[src/rtl/mem_arbiter_pkg.sv]
// mem_arbiter_pkg
//   Shared definitions for the two-port RAM arbiter: FSM state encodings,
//   default geometry and the wait-counter sizing helper.
//   No ports (package).
package mem_arbiter_pkg;

  // Default RAM geometry: 512 bytes, two cycles of read latency.
  localparam int ADDR_WIDTH_DEFAULT = 9;
  localparam int RD_LAT_DEFAULT     = 2;

  // FSM state encodings. Plain constants keep the encoding fixed for
  // older tools and for anyone probing the state bits on a logic analyser.
  localparam logic [1:0] ST_IDLE  = 2'd0;
  localparam logic [1:0] ST_WRITE = 2'd1;
  localparam logic [1:0] ST_RWAIT = 2'd2;
  localparam logic [1:0] ST_ACK   = 2'd3;

  // The read wait counter is preloaded with rd_lat and counts down to
  // zero, so it needs enough bits to hold rd_lat itself.
  function automatic int wait_cnt_width(input int rd_lat);
    return (rd_lat < 1) ? 1 : $clog2(rd_lat + 1);
  endfunction

endpackage

[src/rtl/mem_arbiter_rr_pick2.sv]
// rr_pick2
//   Combinational winner select between two requesters.
//   Ports:
//     req0, req1  in   request lines of port 0 / port 1
//     owner       in   port granted most recently
//     lock_valid  in   owner asked to keep the grant at its last ACK
//     g           out  winning port (meaningful only when any_req=1)
//     any_req     out  at least one request is pending
module rr_pick2
  import mem_arbiter_pkg::*;
(
  input  logic req0,
  input  logic req1,
  input  logic owner,
  input  logic lock_valid,
  output logic g,
  output logic any_req
);

  logic owner_req;

  // A held lock only counts while the owner is actually requesting;
  // otherwise a lone request wins and a tie goes to the non-owner.
  always_comb begin
    owner_req = owner ? req1 : req0;
    any_req   = req0 | req1;
    if (lock_valid && owner_req) begin
      g = owner;
    end else if (req0 && req1) begin
      g = ~owner;
    end else begin
      g = req1;
    end
  end

endmodule

[src/rtl/mem_arbiter.sv]
// mem_arbiter
//   Shares one byte-wide RAM port between port 0 (cpu) and port 1
//   (loader/DMA). One byte per req/ack handshake, round-robin arbitration,
//   with a per-port lock to keep ownership across multi-byte sequences.
//   Ports:
//     clk, reset            clock; asynchronous active-low reset
//     pN_req/we/addr/wdata  request, direction, address and write byte (N=0,1)
//     pN_lock               keep the grant for this port's next request
//     pN_ack                one-cycle completion pulse
//     pN_rdata              last read byte for the port
//     mem_raddr/mem_waddr   RAM read / write address
//     mem_data_in           RAM write data
//     mem_write             RAM write strobe (one cycle per write)
//     mem_data_out          RAM read data
//     owner                 port currently or last granted
//     busy                  high whenever a transaction is in flight
module mem_arbiter
  import mem_arbiter_pkg::*;
#(
  parameter int addr_width = ADDR_WIDTH_DEFAULT,
  parameter int RD_LAT     = RD_LAT_DEFAULT
) (
  input  logic                  clk,
  input  logic                  reset,
  input  logic                  p0_req,
  input  logic                  p0_we,
  input  logic [addr_width-1:0] p0_addr,
  input  logic [7:0]            p0_wdata,
  input  logic                  p0_lock,
  output logic                  p0_ack,
  output logic [7:0]            p0_rdata,
  input  logic                  p1_req,
  input  logic                  p1_we,
  input  logic [addr_width-1:0] p1_addr,
  input  logic [7:0]            p1_wdata,
  input  logic                  p1_lock,
  output logic                  p1_ack,
  output logic [7:0]            p1_rdata,
  output logic [addr_width-1:0] mem_raddr,
  output logic [addr_width-1:0] mem_waddr,
  output logic [7:0]            mem_data_in,
  output logic                  mem_write,
  input  logic [7:0]            mem_data_out,
  output logic                  owner,
  output logic                  busy
);

  localparam int CW = wait_cnt_width(RD_LAT);

  logic [1:0]            state;
  logic [CW-1:0]         wait_cnt;
  logic                  lock_valid;
  logic                  g;
  logic                  any_req;
  logic                  sel_we;
  logic [addr_width-1:0] sel_addr;
  logic [7:0]            sel_wdata;

  rr_pick2 u_pick (
    .req0       (p0_req),
    .req1       (p1_req),
    .owner      (owner),
    .lock_valid (lock_valid),
    .g          (g),
    .any_req    (any_req)
  );

  // Steer the winning port's request fields toward the grant registers.
  always_comb begin
    sel_we    = g ? p1_we    : p0_we;
    sel_addr  = g ? p1_addr  : p0_addr;
    sel_wdata = g ? p1_wdata : p0_wdata;
  end

  assign busy = (state != ST_IDLE);

  // Arbiter FSM and all registered outputs. Request fields are latched
  // only at the IDLE grant, so a master may change them freely afterwards.
  // Reads stay in RWAIT for RD_LAT+1 cycles: the address is first valid in
  // the cycle after the grant and the RAM needs RD_LAT more cycles.
  always_ff @(posedge clk or negedge reset) begin
    if (!reset) begin
      state       <= ST_IDLE;
      owner       <= 1'b1;
      lock_valid  <= 1'b0;
      wait_cnt    <= '0;
      mem_raddr   <= '0;
      mem_waddr   <= '0;
      mem_data_in <= '0;
      mem_write   <= 1'b0;
      p0_ack      <= 1'b0;
      p1_ack      <= 1'b0;
      p0_rdata    <= '0;
      p1_rdata    <= '0;
    end else begin
      mem_write <= 1'b0;
      p0_ack    <= 1'b0;
      p1_ack    <= 1'b0;
      case (state)
        ST_IDLE: begin
          if (any_req) begin
            owner       <= g;
            mem_raddr   <= sel_addr;
            mem_waddr   <= sel_addr;
            mem_data_in <= sel_wdata;
            mem_write   <= sel_we;
            wait_cnt    <= CW'(RD_LAT);
            state       <= sel_we ? ST_WRITE : ST_RWAIT;
          end
        end
        ST_WRITE: begin
          if (owner) p1_ack <= 1'b1;
          else       p0_ack <= 1'b1;
          state <= ST_ACK;
        end
        ST_RWAIT: begin
          if (wait_cnt == '0) begin
            if (owner) begin
              p1_rdata <= mem_data_out;
              p1_ack   <= 1'b1;
            end else begin
              p0_rdata <= mem_data_out;
              p0_ack   <= 1'b1;
            end
            state <= ST_ACK;
          end else begin
            wait_cnt <= wait_cnt - CW'(1);
          end
        end
        ST_ACK: begin
          // The owner's lock level in its ACK cycle decides whether it may
          // keep the port at the next IDLE.
          lock_valid <= owner ? p1_lock : p0_lock;
          state      <= ST_IDLE;
        end
        default: state <= ST_IDLE;
      endcase
    end
  end

endmodule

[config.mk]
export PLATFORM = ihp-sg13g2
export DESIGN_NAME = mem_arbiter
export DESIGN_NICKNAME = d
export VERILOG_FILES = /design/src/rtl/mem_arbiter_pkg.sv /design/src/rtl/mem_arbiter_rr_pick2.sv /design/src/rtl/mem_arbiter.sv
export SDC_FILE = /design/constraint.sdc
export NUM_CORES = 1
export LEC_CHECK = 0
export BUFFER_PORTS_ARGS = -buffer_cell sg13g2_buf_4
export CORE_MARGIN = 20
export CORE_UTILIZATION = 45
export CTS_BUF_LIST = sg13g2_buf_8
export DETAILED_ROUTE_END_ITERATION = 8
export PLACE_DENSITY = 0.77
export SLEW_MARGIN = 10
export SYNTH_ARGS = -nofsm -noshare
export SYNTH_HDL_FRONTEND = slang
export SYNTH_SLANG_ARGS = --single-unit
[constraint.sdc]
create_clock -name clk -period 1.2 [get_ports clk]
set_input_delay 0.12 -clock clk [delete_from_list [all_inputs] [get_ports clk]]
set_output_delay 0.12 -clock clk [all_outputs]
set_load 0.05 [all_outputs]
* Yosys cells after proc, flatten, opt, wreduce, memory -nomap -nowiden
Cells that the tools add are included.
Cells by class: mux-type cells 22, reductions and logical operators 11, eq/ne operators 6, add/sub/neg operators 1, bitwise logic cells 2
Operators by type and width (number):
- $mux W1 | 11
- $mux W2 | 5
- $mux W9 | 1
- $reduce_and A3 Y1 | 3
- $mux W8 | 1
- $pmux W2 S4 | 1
- $ne A2 B2 Y1 const B | 3
- $eq A2 B2 Y1 const B | 2
- $logic_not A2 Y1 | 2
- $pmux W1 S2 | 2
- $pmux W2 S2 | 1
- $reduce_and A2 Y1 | 2
- $reduce_bool A2 Y1 | 2
- $eq A2 B1 Y1 const B | 1
- $logic_and A1 B1 Y1 | 2
- $sub A2 B1 Y2 const B | 1
- $not A1 Y1 | 1
- $or A1 B1 Y1 | 1
Word-level totals: input port bits 50, output and inout port bits 47, bits in registers 42, word-level logic and storage cells 53

* Logic depth before layout (Yosys ltp)
Gate-level depths: netlist of the first run.
depth after elaboration 7, depth in mapped cells 6, depth with buffers taken out 4

* Cells and area by module
Synthesis of the first run repeated with hierarchy kept, for this count alone.
Second synthesis, totals: cell total of the unflattened synthesis 145, area total of the unflattened synthesis 3534.4 sq um
Modules (own cells, without submodules):
- mem_arbiter | sequential area each 2057.5 sq um, cells each 141, area an instance 3496.3 sq um, instances 1
- rr_pick2 | sequential area each 0.0 sq um, cells each 4, area an instance 38.1 sq um, instances 1

* Worst setup path after synthesis of the first run
No wires, ideal clock.
path kind register to register, start register owner, end register mem_waddr[0], data arrival time 913 ps, data required time 1076 ps, buffers on the path 2, slack 164 ps, clock period less this slack 1036 ps, library setup time 124 ps, stages on the path, launching flop included 7, cells stage by stage dfrbpq_1 -> xor2_1 -> o21ai_1 -> buf_8 -> buf_16 -> mux2_1 -> mux2_1
On the way: cells in the longest elaborated chain, start to end 4, elaborated cells on any way between the ends 6, those cells by class mux: 4; bitwise: 1; reduce/logical: 1
RTL lines:
- start, declared | line mem_arbiter.sv:44 | output logic owner,
- start signal, assigned | line mem_arbiter.sv:102 | owner <= g;
- $mux W1 / $not A1 Y1 (equally long branches) | line mem_arbiter_rr_pick2.sv:25, mem_arbiter_rr_pick2.sv:30
- $logic_and A1 B1 Y1 / $mux W1 (equally long branches) | line mem_arbiter_rr_pick2.sv:27, mem_arbiter_rr_pick2.sv:29
- $mux W1 * | line mem_arbiter_rr_pick2.sv:27 | if (lock_valid && owner_req) begin
- $mux W9 * | line mem_arbiter.sv:71 | sel_addr = g ? p1_addr : p0_addr;
- end signal, assigned | line mem_arbiter.sv:104 | mem_waddr <= sel_addr;
- end, declared | line mem_arbiter.sv:40 | output logic [addr_width-1:0] mem_waddr,
Every way passes the cells marked *; elsewhere a longest branch is shown, timed or not. A chain may end at the register's enable or synchronous reset.

* Worst setup path in the final report of the first run
start register owner, end register mem_waddr[3]
The elaborated chain is that of the path after synthesis.

==> run metrics, run 1 <==
Distinct cells, synth=25; Register Area=0.00206 mm^2; worst-path fanout max=7; CP max-delay cell=dfrbpq_1; ant diodes=0; Reg2Reg Capture Point=mem_waddr[3]; HPWL after detailed placement=6.48 mm; Area Overhead vs Synth=44.9%; non-filler cells, final=between 200 and 300; Top FF cell, synth=dfrbpq_1; Synth Register Bits=42; CP Data Arrival Time=1.16 ns; Placer Congestion=0.589; Reg2Reg Setup Slack=0.09 ns; clk buf depth=2; Synth top cells by count=dfrbpq_1, mux2_1, buf_1; standard-cell rows=22; Least-Margin Pin Slew=0.244 ns; endpoints failing setup=0; Setup crit end kind=flip-flop; Residual DRC=0; top-area cell type share of the netlist area=58.1%; Hold Vio Cnt, Final=0; max-slew violation count=0; Die H=129 um; most instantiated library cell after synthesis=dfrbpq_1; Net Count, Synth=201; WP data required=between 1 and 1.5 ns; buffer and inverter count on the worst path=2; DIE WIDTH=129 um; area occupied by multi-input gates=0.00128 mm^2; largest net degree at the start of global routing=9; pwr dens=~1400 mW/mm^2; routed vias=1,380; H-tree levels=3; Cell Chain, Critical Path=xor2_1 -> o21ai_1 -> buf_2 -> buf_2 -> mux2_1 -> mux2_1; grt ovf=0; Fillers=341; FMAX=900 MHz; Worst Hold Launch=p1_we; status=complete, no violations; pre-CTS setup slack=-0.0116 ns; critical path type=reg -> reg; CTS tree=done; Hold EP=mem_write; io pins=97; Core ar.=0.00734 mm^2; critical path's top delay family=multiplexers; total track usage=6.55%; final worst setup slack=0.0888 ns; Placed Cells=around 250; CTS Hold Bufs=0; Tapcells=0; max-fanout violation count=0; first-pass GRT wire length=11.4 mm; final period utilization=between 90% and 100%; initial antenna violation count=0; startpoint types=flip-flop; Ys Warns=1; fraction of layout cells with a size suffix above 1=46.0%; post-route ant nets=0; Net count, final=309; maximum VDD drop=6.69 mV; RSZ-0062 raised after global routing=no; die area=0.0166 mm^2; clock sink count=42; Netlist Area Pre-Place=between 0.003 and 0.004 mm^2; post-DR wirelength/cell=approximately 30 um; Seq/Total Area, Yosys=58.1%; vias in the first global route=1,496; vias per cell=5.25; Worst-path clk slew=0.03 ns; DR pass1 iterations=4; Tmin final=approximately 1.1 ns; largest area contributor in the netlist=dfrbpq_1; Initial Util=48.2%; WL final=7.66 mm; DR WL Metal4=83 um; reg2reg start=owner; FF-to-FF path depth=6; worst hold slack=approximately 0.14 ns; Design Power=0.00738 W; Mapped Avg Cell Area=23.5 um^2; cts repair resizes=0; drt initial violations=46; Port Buffers=96; slowest stage delay, CP=0.19 ns; Static Leak=185 nW; worst hold path depth=3; top area cells in the synthesized netlist=dfrbpq_1, mux2_1, mux2_2, buf_1, a21oi_1; Worst Hold Class=in -> reg; Clk Latency, worst-skew pair=0.17 ns; Metal3 wire len=3.36 mm; CTS Buf Count=9; Metal2 wire length=4.22 mm; Final Skew=0.00194 ns; clock root cell=buf_8; setup_tns=0 ns; post-synthesis cell count=151; Max-cap violations=0; slew margin rel.=90.3%
repair_timing:
| action | in CTS | in global routing |
|---|---|---|
| hold endpoints to repair | 0 | 0 |
| endpoints found under the setup margin | 1 | 0 |
| setup buffers | 1 | 0 |
per-layer routing:
metal | share of wire (%) | track usage, %
Metal2 | 55 | 17.2
Metal3 | 44 | 9.91
Metal4 | 1.1 | 0
Metal5 | 0 | 0
power breakdown:
part           switching, W  internal (W)
combinational       0.00189       0.00145
sequential         0.000286       0.00284
clock              0.000351      0.000565
total               0.00252       0.00486
stage by stage:
step | utilization [%] | cell area, um^2
global route | 69.9 | 5130
detailed placement | 66.4 | 4880
global placement | 66.4 | 4880
finish | 69.9 | 5130
floorplan | - | 3540
CTS | 69.9 | 5130
cell usage in the layout (no fill, tap or decap), drive strengths merged:
master	netlist	layout
o21ai	5	5
inv	6	12
a22oi	1	1
nor3	3	3
buf	15	121
or3	1	1
a21oi	7	7
dfrbpq	42	42
nand2	6	6
nor2	3	3
nand3	3	3
xor2	2	2
or2	2	2
nand2b	2	2
nor2b	1	1
mux2	50	50
nand4	1	1
and2	1	1
worst min-delay path, cell delays in order:
cell     delay, ns
buf_4         0.06
nand3_1       0.04
a21oi_1       0.05
cells by family (layout without fill, tap and decap cells):
group / after synthesis / count (layout) / share of synthesized area, %
AOI/OAI and AO/OA: 13 / 13 / 3.38
xor gates and xnor gates: 2 / 2 / 0.820
buffers and inverters: 21 / 133 / 5.74
DFF: 42 / 42 / 58.1
muxes: 50 / 50 / 26.1
and+or+nand+nor: 23 / 23 / 5.89
cell type report:
class,count,area share [%]
sequential,42,40.1
timing repair buffer,112,29.6
multi-input combinational,88,25.0
clock buffer,9,4.14
clock inverter,6,0.636
inverter,6,0.636
sequential cells by signal, summed over array words and instances, names as in the netlist:
register     count
p1_ack           1
mem_waddr        9
p0_ack           1
lock_valid       1
p1_rdata         8
p0_rdata         8
owner            1
wait_cnt         2
mem_data_in      8
mem_write        1
state            2
how the worst max path moves through the flow:
| stage | cells past startpoint | slack (ns) | to | startpoint |
|---|---|---|---|---|
| global placement | 5 | 0.08 | mem_waddr[4] | owner |
| finish | 6 | 0.09 | mem_waddr[3] | owner |
| floorplan | 6 | 0.16 | mem_waddr[0] | owner |
| global route | 4 | 0.02 | p1_rdata[2] | state[0] |
| CTS | 6 | 0.08 | mem_waddr[3] | owner |
| detailed placement | 5 | -0.01 | mem_waddr[3] | owner |
Note: power is estimated with default switching activity, not from simulation.
==> run 2, diff against run 1 <==
Settings changed: REMOVE_ABC_BUFFERS set to 1.
==> run 2 against run 1 <==
Critical path depth unchanged. Critical endpoint is now mem_waddr[6]. Non-clock buffer count up 1. Highest routed layer unchanged. Count of clock-buffer cells in the layout unchanged. Sequential share of layout area down 0.41 points. Flip-flop and latch count unchanged. Via count down 0.14%. Clock power up 0.8%. Power up 0.72%. Cell area up 1.0%. Cell count up 0.38%.
==> run metrics, run 2 (synthesized netlist as in run 1, its figures left out) <==
fin area=0.00519 mm^2; worst-path fanout max=7; first-pass GRT wire length=11.4 mm; vias per cell=5.22; Clk Latency, worst-skew pair=about 0.17 ns; ant diodes=0; DIE WIDTH=129 um; slew margin rel.=just over 90%; Initial Util=48.2%; Core ar.=0.00734 mm^2; io pins=97; WL final=between 7 and 8 mm; max-slew violation count=0; routed vias=1,378; Worst Hold Class=in -> reg; maximum VDD drop=16.0 mV; Finished Core Util=70.6%; Tapcells=0; startpoint types=flip-flop; max reg flops=9; Hold Vio Cnt, Final=0; Least-Margin Pin Slew=around 0.24 ns; WP data required=1.26 ns; Final Skew=0.00122 ns; FMAX=933 MHz; post-CTS setup buffers=0; Placer Congestion=0.596; H-tree levels=3; die area=0.0166 mm^2; standard-cell rows=22; Tmin final=around 1.1 ns; CP Data Arrival Time=~1.1 ns; grt ovf=0; DR pass1 iterations=4; Setup crit end kind=flip-flop; CTS tree=done; HPWL after detailed placement=6.47 mm; critical path type=reg -> reg; clock root cell=buf_8; DR WL Metal4=roughly 11 um; clock sink count=42; Max-cap violations=0; final period utilization=between 80% and 90%; worst hold slack=~0.14 ns; Design Power=0.00743 W; post-DR wirelength/cell=29.1 um; endpoints failing setup=0; Net count, final=310; post-route ant nets=0; Metal3 wire len=4.10 mm; clk buf depth=2; fraction of layout cells with a size suffix above 1=between 40% and 50%; RSZ-0062 raised after global routing=no; pwr dens=1430 mW/mm^2; CTS Hold Bufs=0; initial antenna violation count=0; drt initial violations=32; Metal2 wire length=3.56 mm; most frequent cells in the layout=buf_4, dfrbpq_1, mux2_1; total track usage=6.71%; most flop-heavy register=mem_waddr; Static Leak=186 nW; cts repair resizes=0; Worst-path clk slew=0.03 ns; vias in the first global route=1,578; max-fanout violation count=0; largest net degree at the start of global routing=9; commonest non-fill, non-tap cell in the layout=buf_4; CTS Buf Count=9; status=complete, no violations; Area Overhead vs Synth=46.4%; Port Buffers=96; DP Area=0.00494 mm^2; Residual DRC=0; Die H=around 130 um
[run 2: worst paths after layout]
| check | cells past startpoint | end | start | slack, ns |
|---|---|---|---|---|
| min in group asynchronous | 1 | p1_rdata[1] | reset | 0.16 |
| min | 3 | mem_write | p1_we | 0.14 |
| max reg2reg | 6 | mem_waddr[6] | owner | 0.13 |
| min reg2reg | 2 | lock_valid | lock_valid | 0.30 |
| max in group asynchronous | 2 | wait_cnt[1] | reset | 0.77 |
| max | 6 | mem_waddr[6] | owner | 0.13 |
[run 2: power breakdown]
| part | internal [W] | switching, W | total [W] |
|---|---|---|---|
| Clock | 0.000565 | 0.000359 | 0.000924 |
| Sequential | 0.00284 | 0.000267 | 0.00311 |
| Combinational | 0.00149 | 0.00191 | 0.00340 |
| Total | 0.00490 | 0.00253 | 0.00743 |
[run 2: per-stage QoR]
step,setup slack [ns],TNS (ns),std cells
4_1_cts,0.117,0,264
6_report,0.128,0,264
2_1_floorplan,-0.396,-7.07,136
3_3_place_gp,0.147,0,249
5_1_grt,0.0703,0,264
3_5_place_dp,0.115,0,249
[run 2: cell type report]
cell class / count / area, um^2
multi-input combinational: 88 / 1280
fill: 330 / 2160
inverter: 6 / 32.7
clock buffer: 9 / 212
sequential: 42 / 2060
clock inverter: 6 / 32.7
timing repair buffer: 113 / 1570
[run 2: metal layers]
layer / track usage, % / part of all wire, % / vias to the layer above
Metal5: 0 / 0 / -
Metal4: 0 / 0.14 / 0
Metal3: 11.9 / 53 / 2
Metal2: 15.3 / 46 / 602
Metal1: - / - / 774
[run 2: worst max-delay path: stages (launching register included)]
cell,delay (ns)
dfrbpq_1,0.18
xor2_1,0.12
o21ai_1,0.10
buf_2,0.15
buf_8,0.11
mux2_2,0.18
mux2_1,0.11
==> run 3, diff against run 2 <==
Settings changed: BUFFER_PORTS_ARGS -buffer_cell sg13g2_buf_4 to -buffer_cell sg13g2_buf_2.
==> run 3 against run 2 <==
Wire length decreased by 6.2%. Flip-flop and latch count unchanged. Die area unchanged. Non-clock buffer count decreased by 2. Global-route usage decreased by 0.56 points. Setup slack got worse by 0.028 ns. Cell area decreased by 11%. Largest cell class unchanged. Highest routed layer unchanged.
==> run metrics, run 3 (synthesized netlist as in run 1, its figures left out) <==
status=complete, no violations; Die H=129 um; maximum VDD drop=11.8 mV; commonest non-fill, non-tap cell in the layout=buf_2; max-slew violation count=0; slowest stage delay, CP=between 0.15 and 0.2 ns; io pins=97; clock sink count=42; Worst Hold Launch=mem_data_out[3]; worst-path fanout max=8; FF-to-FF path depth=6; setup_tns=0 ns; Initial Util=48.2%; Tmin final=1.10 ns; Core ar.=0.00734 mm^2; Least-Margin Pin Slew=0.228 ns; ant diodes=0; clock root cell=buf_8; vias in the first global route=1,546; Placer Congestion=0.611; Metal2 wire length=3.22 mm; final period utilization=91.7%; post-route ant nets=0; Worst Hold Class=in -> reg; die area=approximately 0.017 mm^2; DR WL Metal4=26 um; clk buf depth=2; Worst-path clk slew=0.03 ns; first-pass GRT wire length=10.6 mm; CP max-delay cell=dfrbpq_1; RSZ-0062 raised after global routing=no; max-fanout violation count=0; WP data required=between 1 and 1.5 ns; WL final=7.20 mm; startpoint types=flip-flop; Static Leak=204 nW; FMAX=909 MHz; post-CTS setup buffers=0; Net count, final=308; critical path type=reg -> reg; Metal3 wire len=3.95 mm; CTS Buf Count=9; Max-cap violations=0; standard-cell rows=22; reg2reg start=owner; Area Overhead vs Synth=30.8%; Final Skew=0.00173 ns; Hold Vio Cnt, Final=0; fraction of layout cells with a size suffix above 1=46.2%; cts repair resizes=0; worst hold slack=0.147 ns; CTS tree=done; total track usage=6.16%; pwr dens=~1500 mW/mm^2; max reg flops=9; Fillers=374; vias per cell=5.19; Port Buffers=96; Setup crit end kind=flip-flop; Residual DRC=0; Cell Chain, Critical Path=xor2_1 -> o21ai_1 -> buf_2 -> buf_8 -> mux2_2 -> mux2_1; initial antenna violation count=0; CP startpoint=owner; DR pass1 iterations=4; Tapcells=0; H-tree levels=3; Clk Latency, worst-skew pair=0.17 ns; CP Data Arrival Time=1.16 ns; Design Power=0.00700 W; post-DR wirelength/cell=about 27 um; grt ovf=0; most flop-heavy register=mem_waddr; DIE WIDTH=129 um; HPWL after detailed placement=slightly below 6 mm; drt initial violations=34; slew margin rel.=90.9%; CTS Hold Bufs=0; routed vias=1,360; largest net degree at the start of global routing=9; worst hold path depth=2; Top Layer Used=Metal4; most frequent cells in the layout=buf_2, dfrbpq_1, mux2_1, inv_1; endpoints failing setup=0
==> run 3: cell types whose count changed in the layout (fill, tap and decap cells not counted) <==
| cell | change |
|---|---|
| buf_1 | -1 |
| buf_8 | -1 |
| buf_2 | +96 |
| buf_4 | -96 |
==> run 3: final timing paths <==
path	slack [ns]	to
worst max-delay path	0.1	mem_data_in[5]
worst min-delay path	0.15	p1_rdata[3]
worst max register to register	0.1	mem_data_in[5]
worst min register to register	0.30	lock_valid
max in group asynchronous	0.72	mem_data_in[2]
min in group asynchronous	0.20	p0_rdata[7]
==> run 3: power breakdown <==
part | internal, W | total [W] | switching (W)
clock | 0.000565 | 0.000919 | 0.000353
sequential | 0.00284 | 0.00308 | 0.000245
combinational | 0.00112 | 0.00300 | 0.00188
==> run 3: routing by layer <==
| layer | vias to the layer above | GRT usage (%) |
|---|---|---|
| Metal5 | - | 0 |
| Metal4 | 0 | 0 |
| Metal3 | 4 | 11.4 |
| Metal2 | 585 | 13.4 |
| Metal1 | 771 | - |
==> run 3: critical path, delay by kind of cell (launching register included) <==
family                    cells  cell delay (ns)
buffers and inverters         2             0.27
xor gates and xnor gates      1             0.12
AOI/OAI and AO/OA             1             0.12
muxes                         2             0.29
DFF                           1             0.18
==> run 3: per-stage QoR <==
step | area (um^2) | worst slack (ns) | std cells | utilization (%)
floorplan | 3370 | -0.396 | 136 | -
global placement | 4390 | 0.116 | 247 | 59.7
detailed placement | 4390 | 0.0955 | 247 | 59.7
CTS | 4630 | 0.0913 | 262 | 63.1
global route | 4630 | 0.0211 | 262 | 63.1
finish | 4630 | 0.0999 | 262 | 63.1
==> run 3: cell type report <==
type                       count  area, um^2  area share [%]
clock inverter                 6        32.7           0.705
sequential                    42        2060            44.4
inverter                       6        32.7           0.705
multi-input combinational     88        1280            27.7
clock buffer                   9         212            4.58
timing repair buffer         111        1020            21.9
